<file path="src/rtl/vedic_mult_seq_if.sv">
// vedic_mult_seq_if: operand/product valid-ready bundle for vedic_mult_seq.
// signed_mode exists only when VEDIC_SIGNED_EN is defined.
interface vedic_mult_seq_if #(
   parameter int WIDTH = 8
);
   logic in_valid;
   logic in_ready;
   logic [WIDTH-1:0] a;
   logic [WIDTH-1:0] b;
`ifdef VEDIC_SIGNED_EN
   logic signed_mode;
`endif
   logic out_valid;
   logic out_ready;
   logic [2*WIDTH-1:0] product;
   logic busy;
   modport master (
`ifdef VEDIC_SIGNED_EN
      output signed_mode,
`endif
      output in_valid, a, b, out_ready,
      input in_ready, out_valid, product, busy
   );
   modport slave (
`ifdef VEDIC_SIGNED_EN
      input signed_mode,
`endif
      input in_valid, a, b, out_ready,
      output in_ready, out_valid, product, busy
   );
endinterface

</file>
<file path="src/rtl/vedic_mult_seq.sv">
// vedic_mult_seq: multi-cycle WIDTHxWIDTH multiplier, one 4x4 Vedic digit product per cycle.
// Optional two's-complement mode when VEDIC_SIGNED_EN is defined.
module vedic_mult_seq #(
   parameter int WIDTH = 8
) (
   input logic clk,
   input logic rst,
   vedic_mult_seq_if.slave bus_io
);
   localparam int N = WIDTH / 4;
   localparam int PW = 2 * WIDTH;
   localparam int CW = (N > 1) ? $clog2(N) : 1;
   typedef enum logic [1:0] {IDLE, CALC, DONE} state_t;
   state_t state_q, state_d;
   logic [WIDTH-1:0] a_q, a_d, b_q, b_d, a_mag, b_mag;
   logic [PW-1:0] acc_q, acc_d, product_q, product_d, term, sum;
   logic [CW-1:0] i_q, i_d, j_q, j_d;
   logic neg_q, neg_d, neg_in, last, j_wrap;
   logic [3:0] da, db;
   logic [7:0] core;
   function automatic logic [3:0] vedic2(input logic [1:0] x, input logic [1:0] y);
      logic c;
      c = x[1] & y[0] & x[0] & y[1];
      vedic2 = {x[1] & y[1] & c, (x[1] & y[1]) ^ c, (x[1] & y[0]) ^ (x[0] & y[1]), x[0] & y[0]};
   endfunction
   // vertical and crosswise 2x2 partials; the crosswise sum carries the low partial's high bits
   function automatic logic [7:0] vedic4(input logic [3:0] x, input logic [3:0] y);
      logic [3:0] q0, q1, q2, q3;
      logic [5:0] mid;
      q0 = vedic2(x[1:0], y[1:0]);
      q1 = vedic2(x[3:2], y[1:0]);
      q2 = vedic2(x[1:0], y[3:2]);
      q3 = vedic2(x[3:2], y[3:2]);
      mid = 6'(q1) + 6'(q2) + 6'(q0[3:2]);
      vedic4 = {4'(q3 + mid[5:2]), mid[1:0], q0[1:0]};
   endfunction
   always_comb begin
`ifdef VEDIC_SIGNED_EN
      a_mag = (bus_io.signed_mode && bus_io.a[WIDTH-1]) ? -bus_io.a : bus_io.a;
      b_mag = (bus_io.signed_mode && bus_io.b[WIDTH-1]) ? -bus_io.b : bus_io.b;
      neg_in = bus_io.signed_mode && (bus_io.a[WIDTH-1] ^ bus_io.b[WIDTH-1]);
`else
      a_mag = bus_io.a;
      b_mag = bus_io.b;
      neg_in = 1'b0;
`endif
      da = a_q[4*i_q +: 4];
      db = b_q[4*j_q +: 4];
      core = vedic4(da, db);
      term = PW'(core) << (4 * (int'(i_q) + int'(j_q)));
      sum = acc_q + term;
      j_wrap = int'(j_q) == N - 1;
      last = j_wrap && (int'(i_q) == N - 1);
      state_d = state_q;
      a_d = a_q;
      b_d = b_q;
      neg_d = neg_q;
      acc_d = acc_q;
      product_d = product_q;
      i_d = i_q;
      j_d = j_q;
      case (state_q)
         IDLE: if (bus_io.in_valid) begin
            state_d = CALC;
            a_d = a_mag;
            b_d = b_mag;
            neg_d = neg_in;
            acc_d = '0;
            i_d = '0;
            j_d = '0;
         end
         CALC: begin
            acc_d = sum;
            j_d = j_wrap ? '0 : j_q + 1'b1;
            i_d = j_wrap ? i_q + 1'b1 : i_q;
            if (last) begin
               state_d = DONE;
               product_d = neg_q ? -sum : sum;
               i_d = '0;
               j_d = '0;
            end
         end
         DONE: state_d = bus_io.out_ready ? IDLE : DONE;
         default: state_d = IDLE;
      endcase
   end
   always_ff @(posedge clk) begin
      if (rst) begin
         state_q <= IDLE;
         a_q <= '0;
         b_q <= '0;
         neg_q <= 1'b0;
         acc_q <= '0;
         product_q <= '0;
         i_q <= '0;
         j_q <= '0;
      end else begin
         state_q <= state_d;
         a_q <= a_d;
         b_q <= b_d;
         neg_q <= neg_d;
         acc_q <= acc_d;
         product_q <= product_d;
         i_q <= i_d;
         j_q <= j_d;
      end
   end
   assign bus_io.in_ready = state_q == IDLE;
   assign bus_io.out_valid = state_q == DONE;
   assign bus_io.busy = state_q != IDLE;
   assign bus_io.product = product_q;
endmodule

</file>
<file path="src/flat_wrapper.sv">
// flat-port wrapper written by rule: the top's interface ports become plain ports
module vedic_mult_seq_flat 
#(
   parameter int WIDTH = 8
)
  (clk, rst, bus_io_in_valid, bus_io_a, bus_io_b, bus_io_out_ready, bus_io_in_ready, bus_io_out_valid, bus_io_product, bus_io_busy);
  vedic_mult_seq_if #(.WIDTH(WIDTH)) bus_io_i ();
  input logic clk;
  input logic rst;
  input wire logic [$bits(bus_io_i.in_valid)-1:0] bus_io_in_valid;
  input wire logic [$bits(bus_io_i.a)-1:0] bus_io_a;
  input wire logic [$bits(bus_io_i.b)-1:0] bus_io_b;
  input wire logic [$bits(bus_io_i.out_ready)-1:0] bus_io_out_ready;
  output wire logic [$bits(bus_io_i.in_ready)-1:0] bus_io_in_ready;
  output wire logic [$bits(bus_io_i.out_valid)-1:0] bus_io_out_valid;
  output wire logic [$bits(bus_io_i.product)-1:0] bus_io_product;
  output wire logic [$bits(bus_io_i.busy)-1:0] bus_io_busy;
  assign bus_io_i.in_valid = bus_io_in_valid;
  assign bus_io_i.a = bus_io_a;
  assign bus_io_i.b = bus_io_b;
  assign bus_io_i.out_ready = bus_io_out_ready;
  assign bus_io_in_ready = bus_io_i.in_ready;
  assign bus_io_out_valid = bus_io_i.out_valid;
  assign bus_io_product = bus_io_i.product;
  assign bus_io_busy = bus_io_i.busy;
  vedic_mult_seq #(.WIDTH(WIDTH)) u_core (.clk(clk), .rst(rst), .bus_io(bus_io_i));
endmodule
</file>
<file path="config.mk">
export PLATFORM = ihp-sg13g2
export DESIGN_NAME = vedic_mult_seq_flat
export DESIGN_NICKNAME = d
export VERILOG_FILES = /design/src/rtl/vedic_mult_seq_if.sv /design/src/rtl/vedic_mult_seq.sv /design/src/flat_wrapper.sv
export SDC_FILE = /design/constraint.sdc
export NUM_CORES = 1
export LEC_CHECK = 0
export CORE_MARGIN = 20
export CORE_UTILIZATION = 51
export DETAILED_ROUTE_END_ITERATION = 7
export DONT_BUFFER_PORTS = 1
export PLACE_DENSITY = 0.64
export SYNTH_ARGS = -nofsm -noshare
export SYNTH_HDL_FRONTEND = slang
export SYNTH_SLANG_ARGS = --single-unit
</file>
<file path="constraint.sdc">
create_clock -name clk -period 7.3 [get_ports clk]
set_clock_uncertainty 0.1 [all_clocks]
set_input_delay 1.46 -clock clk [delete_from_list [all_inputs] [get_ports clk]]
set_output_delay 1.46 -clock clk [all_outputs]
set_load 0.02 [all_outputs]
</file>
==> results of run 1 <==
## worst paths after layout
check / from / end / slack [ns] / depth (start not counted)
worst min-delay path: u_core.b_q[6] / u_core.b_q[6] / 0.20 / 2
worst min register to register: u_core.b_q[6] / u_core.b_q[6] / 0.20 / 2
worst max register to register: u_core.i_q / u_core.acc_q[15] / 3.47 / 19
worst max-delay path: u_core.i_q / u_core.acc_q[15] / 3.47 / 19
## per-layer routing
metal / share of wire (%) / routed length, µm / track usage (%) / vias to the layer above
Metal5: 0 / 0 / 0 / -
Metal4: 2.8 / 404 / 0.0524 / 0
Metal3: 50 / 7080 / 13.2 / 84
Metal2: 47 / 6730 / 17.4 / 1678
Metal1: - / - / - / 1968
## synth_stat cells, drive strengths merged
cell	number	share of area (%)
tiehi	1	0.096
or3	2	0.34
o21ai	39	4.7
nor4	5	1.0
dfrbpq	52	34
nor2	55	5.3
or2	5	0.60
xor2	10	1.9
a21o	13	2.2
a21oi	58	7.2
buf	44	6.3
mux2	13	3.2
nor3	22	2.8
and3	1	0.17
nand2b	17	2.0
and4	1	0.19
xnor2	31	6.0
nand3	17	2.0
or4	3	0.58
a221oi	12	2.3
nand4	4	0.58
inv	14	1.0
nand2	93	9.2
and2	16	1.9
nand3b	5	0.84
a22oi	16	2.3
nor2b	10	1.2
## registers in the layout, summed over array words and instances, names as in the netlist
signal,flops
u_core.bus_io.product,16
u_core.b_q,8
u_core.i_q,1
u_core.acc_q,16
u_core.a_q,8
u_core.j_q,1
u_core.state_q,2
## tightest hold or removal path, delay by kind of cell (launching register included)
family | cells | cell delay [ns]
and+or+nand+nor | 1 | 0.03
AOI/OAI and AO/OA | 1 | 0.05
DFF | 1 | 0.19
## power by group through the flow
stage / clock network, µW / logic, µW / registers (µW)
floorplan: 0 / 40.6 / 399
global placement: 0 / 42.1 / 400
detailed placement: 0 / 42.7 / 400
CTS: 120 / 42.8 / 394
global route: 128 / 48.9 / 394
finish: 114 / 43.7 / 394
## per-stage QoR
stage / instance area (µm²) / utilization (%) / worst slack (ns)
floorplan: 7910 / - / 4.20
global placement: 7580 / 53.5 / 3.73
detailed placement: 7580 / 53.5 / 3.53
CTS: 7730 / 54.5 / 3.48
global route: 7730 / 54.5 / 3.11
finish: 7730 / 54.5 / 3.47
## logic make-up (layout without fill, tap and decap cells)
family	count (synthesis)	count (layout)	synth area share, %
AO/OA/AOI/OAI	138	138	18.8
multiplexers	13	13	3.20
flip-flops	52	52	33.8
buffers and inverters	58	47	7.27
XOR/XNOR	41	41	7.90
AND/OR/NAND/NOR	256	256	29.0
other	1	52	0.0963
## final cells by class
| type | count | share of cell area (%) |
|---|---|---|
| Sequential cell | 52 | 33.0 |
| Multi-Input combinational cell | 448 | 57.3 |
| Inverter | 14 | 0.986 |
| Clock buffer | 9 | 1.69 |
| Clock inverter | 4 | 0.282 |
| Timing Repair Buffer | 20 | 1.88 |
| Tie cell | 52 | 4.88 |
==> impl_results.md, run 1 <==
- Outcome: completed
- Crit-path leading delay family: simple AND/OR/NAND/NOR gates
- Critical path's most frequent cell: a221oi_1
- Crit-path max cell delay: 0.29 ns
- Wire length per cell: 23.7 µm
- Crit path cell chain: buf_1 -> mux2_1 -> nand2_2 -> xnor2_1 -> a21o_1 -> a221oi_1 -> a221oi_1 -> mux2_2 -> nor4_1 -> nor3_2 -> a221oi_1 -> or4_1 -> a21o_1 -> nand3b_1 -> nand3_1 -> a21oi_1 -> nor2_2 -> or4_1 -> nand3_1
- Max-fanout violation count: 0
- FILL cells: 834
- Post-synthesis sequential area ratio: 33.8%
- Maximum vdd drop: 1.04 mV
- # Taps: 0
- Final Routed Wirelength: 14200 µm
- Clk pwr share: 20.7%
- Crit path max fanout: 7
- Clock latency on the worst-skew pair: 0.24 ns
- Part of the cycle the worst path needs: 52.5%
- Slew Viols, Final: 0
- Setup TNS: 0 ns
- Final hold vios: 0
- Total number of vias: 3730
- Switching part of the total: 18.0%
- Crit path kind: reg -> reg
- MaxCap Viol Count: 0
- Commonest non-fill, non-tap cell in the layout: nand2_1
- Maximum number of pins on one net before global-route repair: 51
- CTS tree: done
- Worst Setup Start Kind: flip-flop
- Setup Buffers After CTS: 0
- Syn Area/Cell: 13.5 µm²
- Antenna violations before repair: 0
- Multi-input logic area: 4430 µm²
- Die area: 26100 µm²
- H-tree depth: 3
- CTS max path bufs: 2
- DRT antenna net count: 0
- RD Place Congestion: 0.510
- Nets: 617
- Clock slew at reported path FFs: 0.05 ns
- Hold crit path type: reg -> reg
- Cts repair resizes: 0
- PwrDens: 71.4 nW/µm²
- TritonCTS Buffers: 9
- Mapped Cells: 559
- Area grow syn2layout: 2.60%
- I/O pin count: 39
- Final cell count without fillers: 599
- Synth cell types: 37
- Initial Util: 53.2%
- Sequential share of power: 71.4%
- Critical Path RT: 7.32 ns
- Clock root cell: buf_4
- DP Cell Count: 586
- CP Capture Type: flip-flop
- Gr ovfl total: 0
- Post-DP HPWL: 11200 µm
- Minimum clock period: 3.83 ns
- CP max stage cell: mux2_1
- Net Sw Power: 99.1 µW
- Rows: 31
- RSZ-0062 raised after global routing: false
- CTS sink count: 52
- Post-Syn Area: 7540 µm²
- Yosys warns: 1
- GRT Overall Usage: 7.54%
- Hold_buf cts: 0
- Max_slew headroom: 80.5%
- Fmax: 0.261 GHz
- DR iter-0 viols: 219
- ANT cells: 0
- Register area: 2550 µm²
- Share of cells above drive strength 1: 4.67%
- Post-route DRC: 0
- Total power: 552 µW
- Port Buffer Count: 0
- Worst hold slack: 0.200 ns
- First-pass GRT wire length: 23000 µm
- Static leakage: 0.423 µW
- Number of global-route vias before repair: 3806
- Most frequent cells in the layout: 87 x nand2_1, 55 x a21oi_1, 54 x nor2_1, 52 x dfrbpq_1, 52 x tiehi
- Worst path arrival time: 3.86 ns
- Post-DR vias/cell: 6.23
- Core area: 14200 µm²
- 1st-pass router iterations: 4
- Worst Path Buf+Inv: 1
- Flops & latches, synth: 52
- Final setup fails: 0
- Comb power frac: 7.9%
- Internal power: 453 µW
- Die Height: 162 µm
- Die X: 162 µm
- Worst-margin pin slew: 0.490 ns
Power figures use the tool's default switching activity.
==> run 2: changes to the inputs <==
--- a/config.mk
+++ b/config.mk
@@ -5,11 +5,12 @@
 export SDC_FILE = /design/constraint.sdc
 export NUM_CORES = 1
 export LEC_CHECK = 0
+export ABC_AREA = 1
 export CORE_MARGIN = 20
 export CORE_UTILIZATION = 51
 export DETAILED_ROUTE_END_ITERATION = 7
 export DONT_BUFFER_PORTS = 1
-export PLACE_DENSITY = 0.64
+export PLACE_DENSITY = 0.65
 export SYNTH_ARGS = -nofsm -noshare
 export SYNTH_HDL_FRONTEND = slang
 export SYNTH_SLANG_ARGS = --single-unit
==> constraint.sdc (replaced) <==
create_clock -name clk -period 3.6 [get_ports clk]
set_clock_uncertainty 0.1 [all_clocks]
set_input_delay 0.72 -clock clk [delete_from_list [all_inputs] [get_ports clk]]
set_output_delay 0.72 -clock clk [all_outputs]
set_load 0.02 [all_outputs]
==> run 2 against run 1 <==
  * Routed wire length fell by 22%
  * Die area down 12%
  * Core utilization increased by 3.9 points
  * Critical path depth grew 12
  * Setup slack got worse by 3.0 ns
  * Synthesized area shrank 15%
  * Sequential share of layout area increased by 4.0 points
  * Synthesized cell count fell by 11%
  * First-iteration DRC count fell by 44%
  * Total power increased by 120%
  * Clock power rose by 93%
  * Hold slack got worse by 0.0019 ns
  * Critical path type unchanged
==> impl_results.md, run 2 <==
- DR iter-0 viols: 123
- Initial Util: 54.2%
- Critical path's most frequent cell: nand3_1
- Ys flop type: dfrbpq_1
- Post-DR vias/cell: 5.38
- Crit-path max cell delay: 0.22 ns
- MaxCap Viol Count: 0
- Hold crit path type: reg -> reg
- Port Buffer Count: 0
- DRT antenna net count: 0
- Outcome: completed
- CTS sink count: 52
- 1st-pass router iterations: 4
- Cts repair resizes: 0
- Slew Viols, Final: 0
- Count leader, synth: nand2_1
- Top area cells in the synthesized netlist: dfrbpq_1 40%, nand2_1 12%, a21oi_1 7.9%, o21ai_1 5.7%, inv_1 5.1%
- Critical Path RT: 3.60 ns
- GRT Overall Usage: 6.84%
- Clock slew at reported path FFs: 0.05 ns
- Post-Syn Area: 6390 µm²
- Die X: 152 µm
- Final setup fails: 0
- ANT cells: 0
- RSZ-0062 raised after global routing: false
- Hold_buf cts: 0
- Gr ovfl total: 0
- Total number of vias: 3048
- Design area: 6890 µm²
- CP Capture Type: flip-flop
- Post-DP HPWL: 9090 µm
- Number of global-route vias before repair: 3186
- Clock root cell: buf_4
- Setup Buffers After CTS: 0
- Share of cells above drive strength 1: 7.58%
- Final Routed Wirelength: 11000 µm
- Part of the cycle the worst path needs: 87.4%
- Crit-path leading delay family: simple AND/OR/NAND/NOR gates
- Static leakage: 0.325 µW
- I/O pin count: 39
- Max-fanout violation count: 0
- Die Height: 152 µm
- # Taps: 0
- First-pass GRT wire length: 18500 µm
- Wire length per cell: 19.4 µm
- Area grow syn2layout: 7.78%
- Setup TNS: 0 ns
- Post-synthesis sequential area ratio: 39.9%
- Worst Setup Start Kind: flip-flop
- Placed cell areas: 6740 µm²
- Max_slew headroom: 87.0%
- FILL cells: 682
- Most frequent cells in the layout: 110 x nand2_1, 64 x inv_1, 56 x a21oi_1, 52 x dfrbpq_1, 52 x tiehi
- TritonCTS Buffers: 9
- H-tree depth: 3
- Core area: 11800 µm²
- Flops & latches, synth: 52
- Maximum number of pins on one net before global-route repair: 21
- CTS tree: done
- Die area: 23100 µm²
- Yosys warns: 1
- Minimum clock period: 3.15 ns
- Post-route DRC: 0
- Crit path max fanout: 8
- Rows: 28
- Mapped Cells: 499
- CP max stage cell: dfrbpq_1
- CTS max path bufs: 2
- Synth top area share: 39.9%
- Antenna violations before repair: 0
- Worst path arrival time: 3.15 ns
- Commonest cells in the netlist: 110 x nand2_1, 60 x inv_1, 56 x a21oi_1
- Clock latency on the worst-skew pair: 0.23 ns
- Maximum vdd drop: 2.37 mV
- RD Place Congestion: 0.502
- Worst Path Buf+Inv: 5
- Crit path kind: reg -> reg
- Worst-margin pin slew: 0.325 ns
- Nets: 585
- Final hold vios: 0
- PwrDens: 176 nW/µm²
- Fmax: 0.318 GHz
- Synth cell types: 28
- Yosys top cell by area: dfrbpq_1
- Syn Area/Cell: 12.8 µm²
- Commonest non-fill, non-tap cell in the layout: nand2_1
## run 2: cell count changes in the layout (fill, tap and decap cells not counted), sizes merged, moves of 12 or more
cell / previous run / this run
inv: 18 / 70
nand2: 93 / 128
nor3: 22 / 2
nor2: 55 / 37
a22oi: 16 / 1
mux2: 13 / 0
and2: 16 / 4
nand3: 17 / 29
## run 2: layout make-up
cell class	count	area (µm²)	share of cell area [%]
clock buffer	9	131	1.90
clock inverter	4	21.8	0.316
inverter	66	385	5.58
multi-input combinational	364	3280	47.6
sequential	52	2550	37.0
tie	52	377	5.48
timing repair buffer	20	145	2.11
## run 2: logic make-up (layout without fill, tap and decap cells)
| group | Yosys count | count (layout) | synth area share (%) |
|---|---|---|---|
| buffers and inverters | 82 | 99 | 8.69 |
| XOR/XNOR | 28 | 28 | 6.36 |
| flip-flops | 52 | 52 | 39.9 |
| AND/OR/NAND/NOR | 231 | 231 | 29.4 |
| other | 1 | 52 | 0.114 |
| AO/OA/AOI/OAI | 105 | 105 | 15.6 |
## run 2: final timing paths
| kind | start | end | slack (ns) | depth (start not counted) |
|---|---|---|---|---|
| max | u_core.i_q | u_core.bus_io.product[15] | 0.45 | 31 |
| min | u_core.b_q[6] | u_core.b_q[6] | 0.20 | 2 |
| max reg2reg | u_core.i_q | u_core.bus_io.product[15] | 0.45 | 31 |
| min reg2reg | u_core.b_q[6] | u_core.b_q[6] | 0.20 | 2 |
## run 2: power breakdown
part	switching, µW	total (µW)	internal (µW)
combinational	119	173	53.9
clock	124	220	95.6
sequential	11.4	822	810
total	255	1210	960
## run 2: per-stage QoR
step | worst slack [ns] | utilization [%] | total power [µW] | instances | hold WS, ns
global route | 0.0772 | 58.5 | 1270 | 567 | 0.213
CTS | 0.487 | 58.5 | 1230 | 567 | 0.205
finish | 0.455 | 58.5 | 1210 | 567 | 0.198
detailed placement | 0.520 | 57.2 | 1010 | 554 | 0.191
global placement | 0.591 | 57.2 | 1000 | 554 | 0.183
floorplan | 0.983 | - | 970 | 550 | 0.169
## run 2: metal layers
layer | wire (µm) | vias up | track usage (%)
Metal3 | 5430 | 20 | 12.3
Metal5 | 0 | - | 0
Metal4 | 68 | 0 | 0
Metal2 | 5530 | 1327 | 15.4
Metal1 | - | 1701 | -
## run 2: worst register-to-register path: cells and delay by family, from the launching register on
| kind | cells | stage delay [ns] |
|---|---|---|
| flops | 1 | 0.22 |
| compound gates | 5 | 0.55 |
| buf+inv | 5 | 0.40 |
| simple gates | 19 | 1.42 |
| xor+xnor | 2 | 0.32 |
==> run 3: changes to the inputs <==
--- a/config.mk
+++ b/config.mk
@@ -6,6 +6,8 @@
 export NUM_CORES = 1
 export LEC_CHECK = 0
 export ABC_AREA = 1
+export ABC_CLOCK_PERIOD_IN_PS = 3600
+export CORE_ASPECT_RATIO = 0.5
 export CORE_MARGIN = 20
 export CORE_UTILIZATION = 51
 export DETAILED_ROUTE_END_ITERATION = 7
==> run 3 against run 2 <==
  * Setup slack barely moved
  * Largest power group unchanged
  * Hold slack got worse by 0.0016 ns
  * Core utilization fell by 0.062 points
  * Clock power rose by 50%
  * Register-to-register slack barely moved
  * Die area rose by 2.4%
  * Combinational power barely moved
  * Critical path type unchanged
==> impl_results.md, run 3 (synthesis gave the netlist of run 2 again) <==
- RD Place Congestion: 0.480
- Setup Buffers After CTS: 0
- Worst reg2reg path depth: 31
- TritonCTS Buffers: 9
- ANT cells: 0
- Maximum number of pins on one net before global-route repair: 21
- Rows: 20
- Placed cell areas: 6740 µm²
- Die X: 198 µm
- MaxCap Viol Count: 0
- R2R setup slack: 0.45 ns
- Core area: 11900 µm²
- Area grow syn2layout: 9.05%
- Final Routed Wirelength: 11400 µm
- RSZ-0062 raised after global routing: false
- CTS sink count: 52
- Worst path arrival time: 3.09 ns
- Antenna violations before repair: 0
- Part of the cycle the worst path needs: 87.4%
- Worst R2R End: u_core.acc_q[14]
- Clock slew at reported path FFs: 0.03 ns
- Crit path max fanout: 7
- WHS Endpoint: u_core.b_q[6]
- Crit-path leading delay family: simple AND/OR/NAND/NOR gates
- Hold Path Origin: u_core.b_q[6]
- FILL cells: 723
- Wire length per cell: 20.1 µm
- GRT Overall Usage: 6.69%
- Fmax: 0.318 GHz
- # Taps: 0
- Final setup fails: 0
- Minimum clock period: 3.15 ns
- Die area: 23600 µm²
- Clock root cell: buf_8
- Outcome: completed
- R2R Path Start: u_core.i_q
- Post-route DRC: 0
- Post-DP HPWL: 9360 µm
- Number of global-route vias before repair: 3189
- WHS Path Cells: 2
- First-pass GRT wire length: 18400 µm
- Hold crit path type: reg -> reg
- Critical path's most frequent cell: nand3_1
- CTS tree: done
- DP Worst Slack: 0.483 ns
- DRT antenna net count: 0
- Static leakage: 0.327 µW
- Most frequent cells in the layout: 110 x nand2_1, 64 x inv_1, 56 x a21oi_1, 52 x dfrbpq_1, 52 x tiehi
- Max_slew headroom: 86.3%
- Hold_buf cts: 0
- Worst-margin pin slew: 0.343 ns
- Worst Path Buf+Inv: 4
- Crit-path max cell delay: 0.21 ns
- Final worst slack: 0.454 ns
- Slew Viols, Final: 0
- Setup TNS: 0 ns
- Port Buffer Count: 0
- Final hold vios: 0
- Crit path kind: reg -> reg
- Initial Util: 53.5%
- CTS max path bufs: 2
- CP max stage cell: dfrbpq_1
- Post-DR vias/cell: 5.32
- Maximum vdd drop: 5.08 mV
- H-tree depth: 3
- Max-fanout violation count: 0
- Nets: 585
- Commonest non-fill, non-tap cell in the layout: nand2_1
- Total number of vias: 3016
- Share of cells above drive strength 1: 7.58%
- CP Capture Type: flip-flop
- I/O pin count: 39
- Design area: 6970 µm²
- Clock latency on the worst-skew pair: 0.17 ns
- DR iter-0 viols: 89
- PwrDens: 190 nW/µm²
- Cts repair resizes: 0
- Worst Setup Start Kind: flip-flop
- 1st-pass router iterations: 4
- Gr ovfl total: 0
- Die Height: 119 µm
- Critical Path RT: 3.55 ns
==> run 3: cell types whose count changed in the layout (fill, tap and decap cells not counted) <==
cell / change
buf_4: -9
buf_8: +9
==> run 3: where the power goes <==
part | internal [µW] | switching (µW) | total [µW]
Sequential | 814 | 12.1 | 826
Combinational | 53.7 | 119 | 172
Clock | 187 | 141 | 329
Total | 1060 | 272 | 1330
==> run 3: worst min-delay path, delay by kind of cell, from the launching register on <==
| family | cells | cell delay, ns |
|---|---|---|
| flip-flops | 1 | 0.17 |
| AO/OA/AOI/OAI | 1 | 0.06 |
| buffers and inverters | 1 | 0.04 |
==> run 3: worst max path at each step <==
| stage | from | to | slack (ns) | depth (start not counted) |
|---|---|---|---|---|
| floorplan | u_core.j_q | u_core.acc_q[14] | 0.98 | 31 |
| global placement | u_core.i_q | u_core.bus_io.product[14] | 0.56 | 30 |
| detailed placement | u_core.i_q | u_core.acc_q[14] | 0.48 | 30 |
| CTS | u_core.i_q | u_core.acc_q[14] | 0.46 | 30 |
| global route | u_core.i_q | u_core.acc_q[14] | 0.1 | 29 |
| finish | u_core.i_q | u_core.acc_q[14] | 0.45 | 31 |
==> run 3: routing by layer <==
layer / share of wire, % / wire (µm) / track usage (%) / vias to the layer above
Metal1: - / - / - / 1706
Metal4: 1.6 / 185 / 0.117 / 0
Metal2: 53 / 6040 / 15.8 / 1283
Metal5: 0 / 0 / 0 / -
Metal3: 45 / 5170 / 11.4 / 27
==> run 3: layout make-up <==
cell class	instances	area [µm²]	area share, %
Clock buffer	9	212	3.05
Clock inverter	4	21.8	0.312
Inverter	66	385	5.52
Multi-Input combinational cell	364	3280	47.1
Sequential cell	52	2550	36.5
Tie cell	52	377	5.41
Timing Repair Buffer	20	145	2.08
==> run 3: metrics by stage <==
| stage | util, % | total power (µW) | hold WS [ns] | instances |
|---|---|---|---|---|
| CTS | 58.4 | 1340 | 0.201 | 567 |
| finish | 58.4 | 1330 | 0.197 | 567 |
| global placement | 56.4 | 1000 | 0.187 | 554 |
| detailed placement | 56.4 | 1000 | 0.192 | 554 |
| global route | 58.4 | 1380 | 0.217 | 567 |
| floorplan | - | 970 | 0.169 | 550 |
